[config.mk]
export PLATFORM = asap7
export DESIGN_NAME = pc_unit
export DESIGN_NICKNAME = d
export VERILOG_FILES = /design/src/rtl/pc_pkg.sv /design/src/rtl/pc_stack.sv /design/src/rtl/pc_unit.sv
export SDC_FILE = /design/constraint.sdc
export NUM_CORES = 1
export LEC_CHECK = 0
export BUFFER_PORTS_ARGS = -buffer_cell BUFx2_ASAP7_75t_R
export CAP_MARGIN = 20
export CORE_UTILIZATION = 40
export CORNER = WC
export DETAILED_ROUTE_END_ITERATION = 12
export MAX_ROUTING_LAYER = M5
export PLACE_DENSITY = 0.67
export SKIP_CTS_REPAIR_TIMING = 1
export SKIP_LAST_GASP = 1
export SLEW_MARGIN = 20
export SYNTH_ARGS = -nofsm -noshare
export SYNTH_HDL_FRONTEND = slang
export SYNTH_SLANG_ARGS = --single-unit
export TNS_END_PERCENT = 30
[constraint.sdc]
# times in ps, capacitances in fF
create_clock -name clk -period 670 [get_ports clk]
set_input_delay 67 -clock clk [delete_from_list [all_inputs] [get_ports clk]]
set_output_delay 67 -clock clk [all_outputs]
set_load 2 [all_outputs]
[src/rtl/pc_pkg.sv]
// Shared definitions for the program-counter unit: op encodings and op type.
package pc_pkg;

  typedef logic [2:0] pc_op_t;

  localparam pc_op_t PC_INC    = 3'd0;
  localparam pc_op_t PC_LOAD   = 3'd1;
  localparam pc_op_t PC_BRANCH = 3'd2;
  localparam pc_op_t PC_CALL   = 3'd3;
  localparam pc_op_t PC_RET    = 3'd4;
  localparam pc_op_t PC_HOLD   = 3'd5;

endpackage

[src/rtl/pc_stack.sv]
// Return-address LIFO. Flop storage, occupancy counter and full/empty decode.
// The caller guarantees push and pop are never requested on the same edge.
module pc_stack #(
  parameter int ADDR_W      = 10,
  parameter int STACK_DEPTH = 8,
  parameter int SP_W        = $clog2(STACK_DEPTH + 1)
) (
  input  logic              clk,
  input  logic              reset,
  input  logic              push,
  input  logic              pop,
  input  logic [ADDR_W-1:0] din,
  output logic [ADDR_W-1:0] top,
  output logic [SP_W-1:0]   sp,
  output logic              full,
  output logic              empty
);

  localparam int IDX_W = (STACK_DEPTH > 1) ? $clog2(STACK_DEPTH) : 1;

  logic [ADDR_W-1:0] mem [STACK_DEPTH];
  logic [SP_W-1:0]   sp_m1;
  logic [IDX_W-1:0]  wr_idx;
  logic [IDX_W-1:0]  rd_idx;

  assign sp_m1  = sp - SP_W'(1);
  assign wr_idx = sp[IDX_W-1:0];
  assign rd_idx = sp_m1[IDX_W-1:0];
  assign full   = (sp == SP_W'(STACK_DEPTH));
  assign empty  = (sp == '0);
  // Reading while empty would index past the array for non power-of-two depths.
  assign top    = empty ? '0 : mem[rd_idx];

  // Occupancy counter; guarded so it never leaves 0..STACK_DEPTH.
  always_ff @(posedge clk or negedge reset) begin
    if (!reset)               sp <= '0;
    else if (push && !full)   sp <= sp + SP_W'(1);
    else if (pop  && !empty)  sp <= sp_m1;
  end

  // Entry storage is left unreset; sp alone defines which entries are live.
  always_ff @(posedge clk) begin
    if (push && !full) mem[wr_idx] <= din;
  end

endmodule

[src/rtl/pc_unit.sv]
// Program counter with increment, absolute load, PC-relative branch and a
// call/return stack with sticky overflow/underflow flags.
module pc_unit
  import pc_pkg::*;
#(
  parameter int                ADDR_W      = 10,
  parameter int                DISP_W      = 8,
  parameter int                STACK_DEPTH = 8,
  parameter logic [ADDR_W-1:0] RESET_ADDR  = '0
) (
  input  logic                               clk,
  input  logic                               reset,
  input  logic                               pc_en,
  input  pc_op_t                             pc_op,
  input  logic [ADDR_W-1:0]                  target,
  input  logic [DISP_W-1:0]                  disp,
  input  logic                               err_clr,
  output logic [ADDR_W-1:0]                  pc_out,
  output logic [$clog2(STACK_DEPTH+1)-1:0]   sp,
  output logic                               stack_empty,
  output logic                               stack_full,
  output logic                               err_ovf,
  output logic                               err_unf
);

  logic [ADDR_W-1:0] pc_plus1;
  logic [ADDR_W-1:0] pc_branch;
  logic [ADDR_W-1:0] pc_nxt;
  logic [ADDR_W-1:0] stk_top;
  logic              is_call, is_ret;
  logic              push, pop, ovf_evt, unf_evt;

  assign pc_plus1  = pc_out + ADDR_W'(1);
  // Signed size cast sign-extends the displacement; the add wraps mod 2^ADDR_W.
  assign pc_branch = pc_out + ADDR_W'($signed(disp));

  assign is_call = pc_en && (pc_op == PC_CALL);
  assign is_ret  = pc_en && (pc_op == PC_RET);
  assign push    = is_call && !stack_full;
  assign pop     = is_ret  && !stack_empty;
  assign ovf_evt = is_call &&  stack_full;
  assign unf_evt = is_ret  &&  stack_empty;

  pc_stack #(
    .ADDR_W      (ADDR_W),
    .STACK_DEPTH (STACK_DEPTH)
  ) u_stack (
    .clk   (clk),
    .reset (reset),
    .push  (push),
    .pop   (pop),
    .din   (pc_plus1),
    .top   (stk_top),
    .sp    (sp),
    .full  (stack_full),
    .empty (stack_empty)
  );

  // Next-PC select; failed CALL/RET fall through to PC+1, reserved ops hold.
  always_comb begin
    pc_nxt = pc_out;
    if (pc_en) begin
      case (pc_op)
        PC_INC:    pc_nxt = pc_plus1;
        PC_LOAD:   pc_nxt = target;
        PC_BRANCH: pc_nxt = pc_branch;
        PC_CALL:   pc_nxt = stack_full  ? pc_plus1 : target;
        PC_RET:    pc_nxt = stack_empty ? pc_plus1 : stk_top;
        default:   pc_nxt = pc_out;
      endcase
    end
  end

  // PC register.
  always_ff @(posedge clk or negedge reset) begin
    if (!reset) pc_out <= RESET_ADDR;
    else        pc_out <= pc_nxt;
  end

  // Sticky error flags; a new event on the clearing edge keeps the flag set.
  always_ff @(posedge clk or negedge reset) begin
    if (!reset) begin
      err_ovf <= 1'b0;
      err_unf <= 1'b0;
    end else begin
      err_ovf <= ovf_evt || (err_ovf && !err_clr);
      err_unf <= unf_evt || (err_unf && !err_clr);
    end
  end

endmodule

After elaboration in Yosys (flattened, before gate mapping)
Memory sizes are Yosys's and may differ from the RTL's.
Index checks and enable logic that the tools add are counted.
W data, S select, Z words.
Word-level totals
  register bits after elaboration: 16
  RAM bits: 80
  input bits: 25
  output and inout bits: 18
  word-level logic and storage cells: 41
  memories: 1
Memory list
  u_stack.mem: words 8, bits a word 10, read ports 1, clocked after Yosys merged registers in 0, wr ports 1, RTL line pc_stack.sv:21  | logic [ADDR_W-1:0] mem [STACK_DEPTH];
Operators by class
  $add $sub $neg: 4
  eq/ne operators: 5
  mux-type cells: 7
  reduce and logical (&&, ||, !) cells: 20
Operators by type and width (number)
  $pmux W10 S5: 1
  $mux W10: 2
  $add A10 B1 Y10 const B: 1
  $add A10 B10 Y10: 1
  $logic_and A1 B1 Y1: 10
  $mux W4: 2
  $eq A3 B2 Y1 const B: 2
  $reduce_bool A5 Y1: 1
  $add A4 B1 Y4 const B: 1
  $eq A4 B4 Y1 const B: 1
  $logic_not A4 Y1: 1
  $sub A4 B1 Y4 const B: 1
  $eq A3 B1 Y1 const B: 1
  $eq A3 B3 Y1 const B: 1
  $logic_not A1 Y1: 3
  $logic_not A3 Y1: 1
  $logic_or A1 B1 Y1: 2
  $mux W1: 2
  $reduce_and A2 Y1: 1
  $reduce_bool A2 Y1: 1

Longest topological paths before layout
  depth in word-level cells: 6
  gate-level depth with buffers: 12
  mapped depth without buffers: 10

Hierarchy
A second synthesis with hierarchy kept.
Unflattened totals
  cells, all modules: 627
  area total of the unflattened synthesis: 81.458 µm²
By module, submodules not included
  pc_stack: instances 1, cells each 447, area each 59.559 µm², sequential area each 24.844 µm²
  pc_unit: instances 1, cells each 180, area each 21.899 µm², sequential area each 4.549 µm²

Least setup slack after synthesis
Ideal clock, no wire load.
  kind: flip-flop to flip-flop
  from: register pc_out[0]
  to: register pc_out[8]
  library setup time: 10.9 ps
  data arrival time: 572.2 ps
  required time: 659.1 ps
  setup slack: 86.9 ps
  cell stages (with the launch flop): 13
  path buffers: 2
  period minus slack after synthesis: 583.1 ps
  cell sequence: DFFASRHQNx1 > BUFx2 > INVx1 > AND2x2 > FAx1 > INVx1 > MAJx2 > AO221x1 > AO21x1 > AND4x1 > OR4x1 > OA211x2 > BUFx3
Between the ends
  cells in the longest elaborated chain, start to end: 3
  elaborated cells on any way between the ends: 5
  classes of those cells: 2 x add/sub; 3 x mux
Ends and longest elaborated chain
  start: declaration: RTL line pc_unit.sv:18  | output logic [ADDR_W-1:0] pc_out,
  start signal: assignment: RTL line pc_unit.sv:77  | else pc_out <= pc_nxt;
  $add A10 B1 Y10: RTL line pc_unit.sv:33  | assign pc_plus1 = pc_out + ADDR_W'(1);
  $mux W10 (on tied branches): RTL line pc_unit.sv:68, pc_unit.sv:67
  $pmux W10 S5 (*): RTL line pc_unit.sv:63  | case (pc_op)
Every way passes the cells marked *; elsewhere a longest branch is shown, timed or not.
A chain may end at the register's enable or synchronous reset.

Worst setup path in the final report
  from: register pc_out[1]
  to: register pc_out[8]
Same word-level chain as after synthesis.

==> summary.md <==
| Metric | Value |
|---|---|
| Most used cell, CP | INVx1 |
| Critical path class | flip-flop to flip-flop |
| CTS tree | built |
| PwrDens | between 8000 and 9000 nW/um^2 |
| Pins Over Slew Limit | 0 |
| Synth area leaders | DFFHQNx1, AO21x1, DFFASRHQNx1, NOR2x1, AND2x2 |
| Global route total overflow | 0 |
| Fin Hold WS | 26.25 ps |
| Die Y-Extent | between 15 and 20 microns |
| Row count | 50 |
| Tightest Pin Transition | 210.5 ps |
| Sequential-to-total area share from yosys stat | 0.3862 |
| CP Launch Type | flip-flop |
| Yosys warns | 1 |
| Drt total wl | ~1700 microns |
| Placement Setup Slack | 110.1 ps |
| Port bufs | 42 |
| DRT antenna net count | 0 |
| Run status | complete, no violations |
| Leak pwr | between 800 and 900 nW |
| CP delay by family, top | compound AO/OA/AOI/OAI gates |
| Slew margin rel. | 0.3422 |
| Routability cong. | between 0.6 and 0.7 |
| Clock latency on the worst-skew pair | 99 ps |
| DR pass1 iterations | 4 |
| Max-cap violation count | 0 |
| R2R depth | 9 |
| Synth cell count leaders | AO21x1, DFFHQNx1, NOR2x1 |
| Hold Path Class | input pin to flip-flop |
| Largest net degree at the start of global routing | 20 |
| Reg2Reg Setup Slack | between 90 and 100 ps |
| Die area | approximately 250 sq um |
| Clock sinks | between 90 and 100 |
| Worst Path Required | between 700 and 800 ps |
| Critical path buffers and inverters | 2 |
| Final Total Pwr | a little over 0.7 mW |
| FF-to-FF End | pc_out[8] |
| Crit-path max FO | 7 |
| CP peak stage delay | ~120 ps |
| Setup TNS | 0 ps |
| Most instantiated library cell after synthesis | AO21x1 |
| Area growth, synth to finish | 9.980% |
| Crit end category | flip-flop |
| Layout cell share with drive strength beyond 1 | 0.3146 |
| Syn Area/Cell | ~0.13 sq um |
| Min-delay src | err_clr |
| Clock Tree Buf Depth | 2 |
| Iter 0 DRT Violations | about 150 |
| Total global-route track usage | 0.1077 |
| Synth Register Bits | between 90 and 100 |
| Hold depth | 4 |
| # diodes | 0 |
| I/O pin cnt | 43 |
| Worst clock skew | slightly above 8 ps |
| Fin crit share | 0.8563 |
| Worst-path clk slew | around 45 ps |
| Total CTS buffers | 9 |
| CTS root buf | BUFx4 |
| Area of the core | around 190 sq um |
| Final min period | ~570 ps |
| Asr flop ratio synth | 0.1667 |
| Final nets | 660 |
| Dpl hpwl | 1266 microns |
| Max frequency | approximately 1700 MHz |
| Synth unique cells | 36 |
| Critical Path, Cell by Cell | INVx1, FAx1, INVx1, MAJx2, AO221x1, AO21x1, AND4x1, OR4x1, OA211x2 |
| Via Count | 5501 |
| Slowest CP cell | DFFASRHQNx1 |
| Final setup vio count | 0 |
| H-Tree Level Count | 3 |
| Post-synth top area share | 0.3065 |
| Primary FF master, synth | DFFHQNx1 |
| Min setup slack post-route | between 90 and 100 ps |
| Die W | 15.79 microns |
| Vias in the first global route | between 4000 and 5000 |
| First-pass GRT wire length | 2595 microns |
| Fin util | 0.4520 |
| Cell Area, Synth | ~76 sq um |
| Worst R2R Start | pc_out[1] |
| Synth area leader | DFFHQNx1 |
| Wirelength per Cell | 2.284 microns |
| RSZ-0062 raised after global routing | no |
| Starting Density | 0.4110 |
| Via-to-Cell Ratio | between 7 and 8 |
| VDD IR max | around 0.0018 V |
| Final Hold Fails | 0 |
| Worst Path Arrival | approximately 670 ps |
| # DRC | 0 |
| Mapped Cells | 585 |
| Hold EP | err_unf |
## worst min-delay path, cell delays in order
cell and delay [ps]:
BUFx2 19, BUFx2 23, INVx1 13, AO21x1 31
## metrics by stage
step                      cell area [sq um]  cells
after floorplan                       76.76    600
after global placement                81.12    720
after detailed placement              81.12    720
after CTS                             83.49    736
after global routing                  83.70    739
final                                 83.70    739
## cells by family after synthesis
| kind of cell | share of synthesized area |
|---|---|
| compound gates | 0.2780 |
| simple gates | 0.2201 |
| flops | 0.3862 |
| buf+inv | 0.06111 |
| xor+xnor | 0.04444 |
| fa+ha+maj | 0.009579 |
| other cells | 0.0005747 |
## registers in the layout, indices dropped and copies added, names as in the netlist
register	cells
u_stack.sp	4
err_unf	1
err_ovf	1
u_stack.mem	80
pc_out	10
## layout by cell type (no fill, tap or decap), drive strengths merged, types with 6 or more instances in the layout
master and count:
AO21 95, DFFHQN 80, BUF 71, NOR2 64, INV 47, AND2 37
NAND2 34, OA21 23, OR3 18, OA211 17, XNOR2 17, DFFASRHQN 16
TIEHI 16, OA22 11, AND3 10, AO221 9, AND4 8, OR4 8
AOI21 7, OA222 7, OAI21 6
## how the worst max path moves through the flow
| stage | start | endpoint | slack (ps) | depth (start not counted) |
|---|---|---|---|---|
| final | pc_out[1] | pc_out[8] | 96 | 9 |
| after CTS | pc_out[1] | pc_out[8] | 106 | 9 |
| after global placement | u_stack.sp[0] | pc_out[8] | 116 | 7 |
| after detailed placement | pc_out[1] | pc_out[8] | 110 | 9 |
| after global routing | u_stack.sp[0] | pc_out[8] | 88 | 7 |
| after floorplan | pc_out[0] | pc_out[8] | 87 | 12 |
## per-layer routing
layer  vias to the layer above  global-route usage  routed length [microns]
M7                           -                   -                        0
M6                           0                   -                        0
M5                           0             0.01685                       25
M4                          29             0.02274                      153
M3                         315              0.1616                      799
M2                        3043              0.2019                      709
M1                        2114                   -                        -
## cell type report
class / instances / area [sq um]
Timing Repair Buffer: 60 / 4.389
Multi-Input combinational cell: 407 / 42.02
Clock buffer: 11 / 1.473
Tie cell: 16 / 0.6998
Fill cell: 907 / 101.5
Tap cell: 100 / 2.916
Inverter: 44 / 1.925
Clock inverter: 5 / 0.8894
Sequential cell: 96 / 29.39
## report_power, final
part,internal [mW],switching (mW)
Sequential,0.235,0.0458
Combinational,0.178,0.166
Clock,0.0368,0.0488
Power figures use the tool's default switching activity.
